File: config.mk
export PLATFORM = asap7
export DESIGN_NAME = csla_add_arbiter
export DESIGN_NICKNAME = d
export VERILOG_FILES = /design/src/rtl/csla_arb_pkg.sv /design/src/rtl/csla32bit.sv /design/src/rtl/csla_add_arbiter_rr.sv /design/src/rtl/csla_add_arbiter.sv
export SDC_FILE = /design/constraint.sdc
export NUM_CORES = 1
export LEC_CHECK = 0
export BUFFER_PORTS_ARGS = -buffer_cell BUFx2_ASAP7_75t_R
export CORE_ASPECT_RATIO = 0.8
export CORE_MARGIN = 1.5
export CORE_UTILIZATION = 41
export CORNER = WC
export CTS_CLUSTER_DIAMETER = 30
export DETAILED_ROUTE_END_ITERATION = 12
export PLACE_DENSITY_LB_ADDON = 0.12
export SYNTH_ARGS = -nofsm -noshare
export SYNTH_HDL_FRONTEND = slang
export SYNTH_SLANG_ARGS = --single-unit
File: constraint.sdc
# times in ps, capacitances in fF
create_clock -name CLK -period 2400 [get_ports CLK]
set_input_delay 120 -clock CLK [delete_from_list [all_inputs] [get_ports CLK]]
set_output_delay 120 -clock CLK [all_outputs]
set_load 2 [all_outputs]
File: src/rtl/csla_arb_pkg.sv
// Shared constants, response record and helpers for the adder arbiter.
package csla_arb_pkg;

  localparam int CSLA_W    = 32;
  localparam int N_REQ_MAX = 8;

  // Ceiling log2, never less than 1 so index vectors always have a bit.
  function automatic int clog2(input int value);
    int r;
    int v;
    r = 0;
    v = value - 1;
    while (v > 0) begin
      r++;
      v = v >> 1;
    end
    return (r < 1) ? 1 : r;
  endfunction

  localparam int ID_W = clog2(N_REQ_MAX);

  // Response slot contents: sum, carry-out and owning requester.
  typedef struct packed {
    logic [CSLA_W-1:0] s;
    logic              cout;
    logic [ID_W-1:0]   id;
  } rsp_t;

  typedef enum logic {
    SLOT_EMPTY = 1'b0,
    SLOT_FULL  = 1'b1
  } slot_state_t;

endpackage

File: src/rtl/csla32bit.sv
// 32-bit carry-select adder: 4-bit blocks precompute both carry cases and
// the incoming block carry picks one.
module CSLA32Bit (
  input  logic [31:0] A,
  input  logic [31:0] B,
  input  logic        Cin,
  output logic [31:0] S,
  output logic        Cout
);

  localparam int BLK   = 4;
  localparam int N_BLK = 32 / BLK;

  logic [N_BLK:0] carry;

  assign carry[0] = Cin;

  generate
    for (genvar gi = 0; gi < N_BLK; gi++) begin : g_blk
      logic [BLK:0] sum0;
      logic [BLK:0] sum1;
      // Both candidate results, independent of the incoming carry.
      assign sum0 = {1'b0, A[gi*BLK +: BLK]} + {1'b0, B[gi*BLK +: BLK]};
      assign sum1 = {1'b0, A[gi*BLK +: BLK]} + {1'b0, B[gi*BLK +: BLK]} + {{BLK{1'b0}}, 1'b1};
      assign S[gi*BLK +: BLK] = carry[gi] ? sum1[BLK-1:0] : sum0[BLK-1:0];
      assign carry[gi+1]      = carry[gi] ? sum1[BLK]     : sum0[BLK];
    end
  endgenerate

  assign Cout = carry[N_BLK];

endmodule

File: src/rtl/csla_add_arbiter_rr.sv
// Combinational round-robin arbiter: first requester at or above ptr, wrapping.
module rr_arbiter
  import csla_arb_pkg::*;
#(
  parameter  int N  = 4,
  localparam int IW = clog2(N)
) (
  input  logic [N-1:0]  req,
  input  logic [IW-1:0] ptr,
  output logic [N-1:0]  grant,
  output logic [IW-1:0] idx
);

  // Search upward from ptr; the first valid index found wins.
  always_comb begin
    int  p;
    logic found;
    grant = '0;
    idx   = '0;
    found = 1'b0;
    p     = 0;
    for (int k = 0; k < N; k++) begin
      p = int'(ptr) + k;
      if (p >= N) p = p - N;
      if (!found && req[p]) begin
        found    = 1'b1;
        grant[p] = 1'b1;
        idx      = IW'(p);
      end
    end
  end

endmodule

File: src/rtl/csla_add_arbiter.sv
// Shared carry-select adder front end: round-robin grant, one registered
// response slot, and a per-requester saved carry for multi-word chains.
module csla_add_arbiter
  import csla_arb_pkg::*;
#(
  parameter  int N_REQ = 4,
  parameter  int W     = CSLA_W,
  localparam int IW    = clog2(N_REQ)
) (
  input  logic               CLK,
  input  logic               RST_N,
  input  logic [N_REQ-1:0]   REQ_VALID,
  output logic [N_REQ-1:0]   REQ_READY,
  input  logic [N_REQ*W-1:0] REQ_A,
  input  logic [N_REQ*W-1:0] REQ_B,
  input  logic [N_REQ-1:0]   REQ_CIN,
  input  logic [N_REQ-1:0]   REQ_CHAIN,
  output logic               RSP_VALID,
  input  logic               RSP_READY,
  output logic [W-1:0]       RSP_S,
  output logic               RSP_COUT,
  output logic [IW-1:0]      RSP_ID
);

  slot_state_t      state_reg, state_next;
  logic [IW-1:0]    ptr_reg, ptr_next;
  logic [N_REQ-1:0] carry_reg;
  rsp_t             rsp_reg;

  logic [N_REQ-1:0] grant;
  logic [IW-1:0]    win_idx;
  logic             can_accept;
  logic             accept;
  logic [W-1:0]     win_a, win_b;
  logic             win_cin;
  logic [W-1:0]     add_s;
  logic             add_cout;
  logic             unused_id_bits;

  rr_arbiter #(.N(N_REQ)) u_arb (
    .req   (REQ_VALID),
    .ptr   (ptr_reg),
    .grant (grant),
    .idx   (win_idx)
  );

  // A new op may enter when the slot is empty or is being drained this cycle.
  always_comb begin
    can_accept = (state_reg == SLOT_EMPTY) || RSP_READY;
    REQ_READY  = grant & {N_REQ{can_accept}};
    accept     = |REQ_READY;
  end

  // Winner operand mux and carry select feeding the shared adder.
  always_comb begin
    win_a   = REQ_A[int'(win_idx)*W +: W];
    win_b   = REQ_B[int'(win_idx)*W +: W];
    win_cin = REQ_CHAIN[win_idx] ? carry_reg[win_idx] : REQ_CIN[win_idx];
  end

  CSLA32Bit u_adder (
    .A    (win_a),
    .B    (win_b),
    .Cin  (win_cin),
    .S    (add_s),
    .Cout (add_cout)
  );

  // Slot FSM next state and the pointer advance past the winner.
  always_comb begin
    state_next = state_reg;
    ptr_next   = ptr_reg;
    case (state_reg)
      SLOT_EMPTY: if (accept) state_next = SLOT_FULL;
      SLOT_FULL:  if (!accept && RSP_READY) state_next = SLOT_EMPTY;
      default:    state_next = SLOT_EMPTY;
    endcase
    if (accept) begin
      ptr_next = (int'(win_idx) == N_REQ - 1) ? '0 : win_idx + IW'(1);
    end
  end

  // State, pointer, saved carries and response capture.
  always_ff @(posedge CLK) begin
    if (!RST_N) begin
      state_reg <= SLOT_EMPTY;
      ptr_reg   <= '0;
      carry_reg <= '0;
      rsp_reg   <= '0;
    end else begin
      state_reg <= state_next;
      ptr_reg   <= ptr_next;
      if (accept) begin
        rsp_reg.s          <= add_s;
        rsp_reg.cout       <= add_cout;
        rsp_reg.id         <= ID_W'(win_idx);
        carry_reg[win_idx] <= add_cout;
      end
    end
  end

  assign RSP_VALID      = (state_reg == SLOT_FULL);
  assign RSP_S          = rsp_reg.s;
  assign RSP_COUT       = rsp_reg.cout;
  assign RSP_ID         = rsp_reg.id[IW-1:0];
  assign unused_id_bits = ^rsp_reg.id;

endmodule

* After elaboration in Yosys (flattened, before gate mapping) *
Cells that the tools add are included.

operators by class
  $add $sub $neg = 24
  magnitude comparators = 14
  equality and inequality tests = 1
  shift operators = 2
  multiplexer cells = 65
  bitwise operators = 5
  reduce and logical (&&, ||, !) cells = 15

operator list
  operator                 number
  $shiftx A128 B8 Y32      2
  $ge A32 B1 Y1 const B    4
  $lt A32 B4 Y1 const B    4
  $mux W32                 4
  $ge A32 B4 Y1 const B    3
  $sub A32 B4 Y32 const B  3
  $mux W4                  12
  $add A4 B4 Y5            8
  $add A5 B1 Y5 const B    8
  $mux W1                  30
  $bmux W1 S2              7
  $or A4 B4 Y4             3
  $demux W1 S2             5
  $mux W2                  5
  $logic_and A1 B1 Y1      9
  $add A2 B2 Y3 const B    2
  $and A4 B4 Y4            1
  $bwmux W4                1
  $logic_not A1 Y1         4
  $reduce_or A4 Y1         1
  $sub A2 B3 Y4 const B    1
  $add A2 B1 Y3 const B    1
  $ge A2 B3 Y1 const B     1
  $lt A2 B3 Y1 const B     1
  6 further kinds          6

word-level totals
  bits in registers = 42
  input bits = 271
  output and inout port bits = 40
  word-level logic and storage cells = 132

* Depth between registers and ports, before layout *
Gate-level depths: netlist of the first run.

  depth after elaboration = 27
  depth in mapped cells = 28
  mapped depth without buffers = 21

* Hierarchy *
A second synthesis of the first run with hierarchy kept.

unflattened totals
  cell total of the unflattened synthesis = 904
  area total of the unflattened synthesis = 93.487 um2

by module, submodules not included
  module            times used  cells an instance  area an instance (um2)
  csla_add_arbiter  1           689                69.299
  CSLA32Bit         1           181                20.456
  rr_arbiter        1           34                 3.732

* Worst setup path before layout of the first run *
No wires, ideal clock.

  path type = reg-to-reg
  start = reg ptr_reg[1]
  end = reg rsp_reg, in the netlist RSP_S[20]
  library setup time = 27.6 ps
  arrival = 1203.1 ps
  slack = 1169.4 ps
  cell stages (with the launch flop) = 28
  period minus slack after synthesis = 1230.6 ps
  path through = DFFHQNx1 > BUFx6f > AND2x2 > OA21x2 > AOI211x1 > BUFx6f > BUFx4f > BUFx2 > BUFx2 > BUFx2 > AND2x2 > AO21x1 > OA21x2 > BUFx2 > MAJx2 > AO21x1 > OAI21x1 > FAx1 > INVx1 > NOR3x1 > OA211x2 > OA211x2 > OA31x2 > OA211x2 > AO21x2 > XOR2x2 > OA211x2 > BUFx2

between the ends
  word-level cells in the longest chain between the ends = 24

ends and longest elaborated chain
  item                                                      RTL line                RTL
  from (decl)                                               csla_add_arbiter.sv:26  logic [IW-1:0] ptr_reg, ptr_next;
  from (signal assigned)                                    csla_add_arbiter.sv:92  ptr_reg <= ptr_next;
  branches (longest 24 deep; another with $sub A32 B4 Y32)  -
  to (decl)                                                 csla_add_arbiter.sv:28  rsp_t rsp_reg;

Several ways; the timed one is not identified. The select of a mux whose other input is x is not followed.
A chain may end at the register's enable or synchronous reset.

* Final worst setup path of the first run *
  start = reg ptr_reg[1]
  end = reg rsp_reg, in the netlist RSP_S[24]

between the ends
  word-level cells in the longest chain between the ends = 25

ends and longest elaborated chain
  item
  branches (longest 25 deep; another with $sub A32 B4 Y32)

Several ways; the timed one is not identified. The select of a mux whose other input is x is not followed.

==> impl_metrics.csv, run 1 <==
group,metric,value,unit
timing,clock.fmax,823,MHz
worst_hold_path,worstHoldPathType,"flop to flop",
route,detail_route.wirelength,2670,um
timing,final_max_slew_viol_count,0,
synth,synth-seq-area-share,13.6,%
route,detailroute.wirelength.m4,271,um
setup_path,crit_path_start_kind,"flop",
route,initial_detailed_routing_violation_count,165,
route,route.vias.total,8179,
floorplanning,die_h,16.3,um
clocking,tritoncts,"done",
setup_path,critical_path.max_stage_delay,130,ps
setup_path,cp.buffers_inverters,2,
route,m3_wirelength,1150,um
route,wirelength_m2,904,um
synth,postSynth.asyncResetShare,0,%
worst_hold_path,worst_hold_path.num_cells,2,
floorplanning,fp.dieArea,319,um^2
synth,synthesis.nets,1174,
synth,ys_types,39,
final_layout,flow.area_growth_from_synthesis,23.4,%
timing,setup_viol,0,
clocking,number_of_clock_sinks,42,
power,vdd.ir_drop.worst,1.02,mV
global_routing,overflow,0,
clocking,cts_setup_buffers,0,
timing,final_min_period_over_clock_period,50.6,%
placement,gp_routability_congestion,0.579,
placement,place.detailed.instances,1209,
final_layout,layout_common_cells,"BUFx2_ASAP7_75t_R (314), AND2x2_ASAP7_75t_R (134), INVx1_ASAP7_75t_R (117), AO21x1_ASAP7_75t_R (74), OR3x1_ASAP7_75t_R (69)",
flow_run,drv_cap,0,
synth,yosys.area.top_type,"DFFHQNx1_ASAP7_75t_R",
setup_path,timing.reg2reg.worst_path_depth,21,
clocking,ctsHtreeMaxLevel,2,
placement,numPortBuffers,310,
setup_path,cp_max_stage_cell,"DFFHQNx1_ASAP7_75t_R",
route,drc_errors,0,
route,postRouteAntennaNets,0,
clocking,clock_tree.buffer_depth,2,
clocking,cts_hold_buffers,0,
placement,total_half_perimeter_wirelength_after_legalization_and_detailed_placement,2210,um
global_routing,pin_count_of_the_biggest_net_entering_global_routing,102,
power,static_leak,1280,nW
setup_path,cp_top_family,"compound AO/OA/AOI/OAI gates",
power,power.total,0.220,mW
timing,timing.final.crit_period,1214,ps
timing,setup_tns,0,ps
synth,postSynth.topFlopCell,"DFFHQNx1_ASAP7_75t_R",
synth,netlist_top_cells_area,"DFFHQNx1_ASAP7_75t_R (14%), AND2x2_ASAP7_75t_R (13%), AO21x1_ASAP7_75t_R (7.2%)",
synth,mappedNetlistArea,90.2,um^2
timing,max_slew_margin,22.4,%
synth,synth.ff_latch_count,42,
timing,worst_setup_slack_after_layout,1186,ps
final_layout,share_of_layout_cells_above_drive_strength_1,56.6,%
floorplanning,die_w,19.6,um
floorplanning,effective_utilization_at_floorplan,42.1,%
status,outcome,"finished, final reports clean",
route,wl_per_cell,2.20,um
setup_path,crit_path_max_fo,101,
route,via_per_inst,6.72,
global_routing,wire_length_of_the_first_global_routing_pass,4000,um
timing,rsz0062_at_grt,"no",
clocking,cts_buffer_count,5,
final_layout,final_net_count,1413,
clocking,clock_network_latency_to_the_later_pin_of_the_worst_skew_pair,86,ps
timing,tightestPinTransition,248,ps
setup_path,cp.required,2467,ps
timing,worst_clock_skew,6.93,ps
synth,syn_inst,881,
timing,hold_violations,0,
final_layout,layout.cells.most_common,"BUFx2_ASAP7_75t_R",
floorplanning,core,214,um^2
clocking,ctsResizeCount,0,
setup_path,critical_path_cell_count,21,
clocking,root_buffer,"BUFx4_ASAP7_75t_R",
setup_path,crit_type,"flop to flop",
final_layout,layout.filler_cells,1359,
setup_path,critical_path.cell_chain,"AND2x2, AO21x2, AO211x2, BUFx5, AND3x1, OR4x1, AND2x2, MAJx2, AO21x1, OAI21x1, FAx1, INVx1, NOR3x1, OA211x2, OA211x2, OA31x2, OA21x2, OR2x2, AO21x1, XOR2x2, OA21x2",
floorplanning,floorplan.io_pins,311,
setup_path,critical_path_arrival,1282,ps
setup_path,crit_path_end_kind,"flop",
synth,post-synth-top-area-fraction,13.6,%
floorplanning,placement_rows,48,
final_layout,final_cells,1217,
global_routing,track_usage,9.81,%
synth,post_synth.cell_area_avg,0.102,um^2
global_routing,grt_pass1_vias,7947,
power,power-per-cell-area,1980,mW/mm^2
synth,ys.warnings.count,1,
clocking,cts.clk_slew.worst_paths,41,ps
route,drt_pass1_iterations,4,
final_layout,largest_register_ff_count,32,
placement,preCtsSetupSlack,1169,ps
final_layout,antenna_cells_inserted,0,
## worst register-to-register path: cells and delay by family (launching register included)
| kind | cells | stage delay, ps |
|---|---|---|
| fa+ha+maj | 2 | 112 |
| buf+inv | 2 | 124 |
| simple gates | 6 | 317 |
| xor+xnor | 1 | 63 |
| flops | 1 | 130 |
| compound gates | 10 | 452 |
## per-stage QoR
| step | area, um^2 | util [%] | hold slack (ps) |
|---|---|---|---|
| after CTS | 111 | 52.0 | 101 |
| final | 111 | 52.0 | 101 |
| after detailed placement | 110 | 51.2 | 100 |
| after global routing | 111 | 52.0 | 107 |
| after floorplan | 90.2 | - | 94.9 |
| after global placement | 110 | 51.2 | 98.3 |
## area by class of cell
type                    count  area [um^2]  share of cell area (%)
flip-flops and latches     42         12.2                    11.0
clock inverters             1        0.321                   0.288
multi-input cells         635         66.1                    59.3
clock buffers               7         1.39                    1.24
repair buffers            318         23.4                    21.0
well taps                  96         2.80                    2.51
inverters                 118         5.18                    4.65
## worst paths after layout
| check | from | endpoint | slack, ps |
|---|---|---|---|
| worst max-delay path | ptr_reg[1] | RSP_S[24] | 1186 |
| worst min-delay path | RSP_S[11] | RSP_S[11] | 101 |
| worst max register to register | ptr_reg[1] | RSP_S[24] | 1186 |
| worst min register to register | RSP_S[11] | RSP_S[11] | 101 |
## where the power goes
group | internal [mW] | leakage [nW] | total, mW | switching (mW)
Clock | 0.00974 | 29.9 | 0.0161 | 0.00636
Sequential | 0.0271 | 118 | 0.0299 | 0.00273
Combinational | 0.0907 | 1130 | 0.174 | 0.0822
## cells in the mapped netlist, types with 8 or more instances
master	number
AND2x2_ASAP7_75t_R	134
INVx1_ASAP7_75t_R	117
AO21x1_ASAP7_75t_R	74
BUFx2_ASAP7_75t_R	72
OR3x1_ASAP7_75t_R	69
OA21x2_ASAP7_75t_R	50
DFFHQNx1_ASAP7_75t_R	42
AND3x1_ASAP7_75t_R	39
OA211x2_ASAP7_75t_R	38
OR2x2_ASAP7_75t_R	32
NAND2x1_ASAP7_75t_R	30
NOR2x1_ASAP7_75t_R	27
FAx1_ASAP7_75t_R	22
XOR2x2_ASAP7_75t_R	22
OAI21x1_ASAP7_75t_R	21
AND4x1_ASAP7_75t_R	11
XNOR2x2_ASAP7_75t_R	11
BUFx3_ASAP7_75t_R	8
MAJx2_ASAP7_75t_R	8
## per-layer routing
metal | global-route usage, % | vias up
M7 | 0 | -
M3 | 18.2 | 513
M1 | - | 3325
M6 | 0 | 2
M5 | 6.75 | 2
M2 | 19.1 | 4104
M4 | 4.42 | 233
## cells by family after synthesis
family                     count (synthesis)  share of synthesized area [%]
and+or+nand+nor                          358                           35.4
AOI/OAI and AO/OA                        214                           25.8
buffers and inverters                    204                           13.2
adders and majority gates                 30                           6.14
xor gates and xnor gates                  33                           5.87
DFF                                       42                           13.6
Note: power is estimated with default switching activity, not from simulation.
==> inputs of run 2 (changes only) <==
==> constraint.sdc (replaced) <==
# times in ps, capacitances in fF
create_clock -name CLK -period 1095 [get_ports CLK]
set_input_delay 54.75 -clock CLK [delete_from_list [all_inputs] [get_ports CLK]]
set_output_delay 54.75 -clock CLK [all_outputs]
set_load 2 [all_outputs]
==> impl_metrics.csv, run 2 (same netlist as run 1, synthesis figures left out) <==
group,metric,value,unit
clocking,number_of_clock_sinks,42,
floorplanning,effective_utilization_at_floorplan,42.1,%
route,drc_errors,0,
placement,gp_routability_congestion,0.595,
timing,tightestPinTransition,230,ps
global_routing,overflow,0,
timing,final_min_period_over_clock_period,96.7,%
timing,rsz0062_at_grt,"no",
setup_path,cp_top_family,"compound AO/OA/AOI/OAI gates",
timing,setup_viol,0,
final_layout,layout_common_cells,"BUFx2_ASAP7_75t_R (330), AND2x2_ASAP7_75t_R (133), INVx1_ASAP7_75t_R (116), AO21x1_ASAP7_75t_R (72), OR3x1_ASAP7_75t_R (69)",
floorplanning,fp.dieArea,319,um^2
power,power-per-cell-area,4340,mW/mm^2
global_routing,grt_pass1_vias,8023,
route,drt_pass1_iterations,5,
floorplanning,die_w,19.6,um
clocking,cts_buffer_count,5,
clocking,cts_hold_buffers,0,
clocking,tritoncts,"done",
worst_hold_path,worstHoldPathType,"input pin to flop",
clocking,clock_tree.buffer_depth,2,
route,m3_wirelength,1050,um
floorplanning,die_h,16.3,um
route,route.vias.total,8390,
route,wl_per_cell,2.30,um
timing,hold_violations,0,
route,via_per_inst,6.76,
power,vdd.ir_drop.worst,2.21,mV
placement,place.detailed.instances,1231,
power,power.total,0.491,mW
placement,numPortBuffers,310,
clocking,ctsHtreeMaxLevel,2,
timing,holdWs,66.4,ps
clocking,cts.clk_slew.worst_paths,39,ps
final_layout,post-route-util,52.8,%
setup_path,critical_path.cell_chain,"BUFx6f, AND2x2, AO21x2, AOI211x1, BUFx6f, AND3x1, OR4x1, AND2x2, MAJx2, AO21x1, OAI21x1, FAx1, INVx1, NOR3x1, OA211x2, OA211x2, OA31x2, OA21x2, OR2x2, AO21x2, XOR2x2, OA21x2",
timing,timing.final.crit_period,1059,ps
final_layout,largest_register_ff_count,32,
global_routing,track_usage,10.5,%
route,wirelength_m2,1110,um
final_layout,design_area,113,um^2
timing,max_slew_margin,28.0,%
flow_run,drv_cap,0,
timing,clock.fmax,945,MHz
setup_path,crit_path_max_fo,14,
timing,worst_clock_skew,5.28,ps
setup_path,crit_type,"flop to flop",
route,detailroute.wirelength.m4,352,um
final_layout,antenna_cells_inserted,0,
final_layout,layout.filler_cells,1302,
global_routing,pin_count_of_the_biggest_net_entering_global_routing,47,
setup_path,crit_path_end_kind,"flop",
route,postRouteAntennaNets,0,
final_layout,final_net_count,1438,
floorplanning,placement_rows,48,
final_layout,flow.area_growth_from_synthesis,25.3,%
setup_path,critical_path.max_stage_delay,86,ps
setup_path,cp.required,1161,ps
final_layout,layout.cells.most_common,"BUFx2_ASAP7_75t_R",
route,detail_route.wirelength,2860,um
setup_path,worstSetupStartpoint,"ptr_reg[1]",
floorplanning,floorplan.io_pins,311,
clocking,root_buffer,"BUFx4_ASAP7_75t_R",
final_layout,share_of_layout_cells_above_drive_strength_1,57.9,%
worst_hold_path,min-delay-start,"RSP_READY",
setup_path,crit_path_start_kind,"flop",
route,initial_detailed_routing_violation_count,218,
global_routing,wire_length_of_the_first_global_routing_pass,4230,um
clocking,clock_network_latency_to_the_later_pin_of_the_worst_skew_pair,84,ps
final_layout,final_cells,1242,
floorplanning,core,214,um^2
placement,post_dp_cell_area,112,um^2
status,outcome,"finished, final reports clean",
setup_path,cp.buffers_inverters,3,
setup_path,cp_max_stage_cell,"DFFHQNx1_ASAP7_75t_R",
setup_path,critical_path_arrival,1125,ps
timing,final_max_slew_viol_count,0,
setup_path,worstReg2RegStart,"ptr_reg[1]",
placement,total_half_perimeter_wirelength_after_legalization_and_detailed_placement,2460,um
power,static_leak,1310,nW
[run 2: final timing paths]
check	cells after the start	end	slack (ps)
worst min-delay path	4	RSP_ID[1]	66
worst min register to register	3	RSP_S[21]	99
worst max register to register	22	RSP_S[24]	36
worst max-delay path	22	RSP_S[24]	36
[run 2: cell type report]
cell class | count | area (um^2) | share of cell area (%)
clock buffers | 7 | 0.787 | 0.697
clock inverters | 1 | 0.102 | 0.0903
inverters | 118 | 5.22 | 4.62
multi-input cells | 635 | 66.2 | 58.5
flip-flops and latches | 42 | 12.2 | 10.8
well taps | 96 | 2.80 | 2.48
repair buffers | 343 | 25.7 | 22.7
[run 2: metrics by stage]
stage,setup TNS [ps],setup slack [ps]
after global routing,0,8.16
after global placement,0,5.98
after CTS,0,3.84
final,0,36.3
after detailed placement,-2.05,-2.05
after floorplan,-306,-45.2
[run 2: power breakdown]
| part | switching (mW) | leakage (nW) | internal [mW] | total, mW |
|---|---|---|---|---|
| logic | 0.192 | 1170 | 0.209 | 0.402 |
| registers | 0.00524 | 118 | 0.0594 | 0.0648 |
| clock network | 0.0127 | 15.2 | 0.0106 | 0.0233 |
[run 2: what timing repair did]
item,CTS,global route
setup buffers,0,3
hold endpoints to repair,0,0
gates resized for setup,2,10
pin swaps,1,3
setup endpoints to repair,3,11
[run 2: routing by layer]
| metal | vias to the layer above | global-route usage (%) |
|---|---|---|
| M4 | 222 | 5.58 |
| M7 | - | 0 |
| M1 | 3377 | - |
| M2 | 4207 | 23.5 |
| M3 | 578 | 16.3 |
| M5 | 6 | 7.27 |
| M6 | 0 | 0 |
[run 2: worst reg2reg max path: stages (launching register included)]
cell	delay, ps
DFFHQNx1_ASAP7_75t_R	86
BUFx6f_ASAP7_75t_R	37
AND2x2_ASAP7_75t_R	33
AO21x2_ASAP7_75t_R	30
AOI211x1_ASAP7_75t_R	45
BUFx6f_ASAP7_75t_R	49
AND3x1_ASAP7_75t_R	31
OR4x1_ASAP7_75t_R	69
AND2x2_ASAP7_75t_R	49
MAJx2_ASAP7_75t_R	45
AO21x1_ASAP7_75t_R	37
OAI21x1_ASAP7_75t_R	17
FAx1_ASAP7_75t_R	63
INVx1_ASAP7_75t_R	31
NOR3x1_ASAP7_75t_R	27
OA211x2_ASAP7_75t_R	68
OA211x2_ASAP7_75t_R	57
OA31x2_ASAP7_75t_R	44
OA21x2_ASAP7_75t_R	43
OR2x2_ASAP7_75t_R	40
AO21x2_ASAP7_75t_R	53
XOR2x2_ASAP7_75t_R	57
OA21x2_ASAP7_75t_R	29
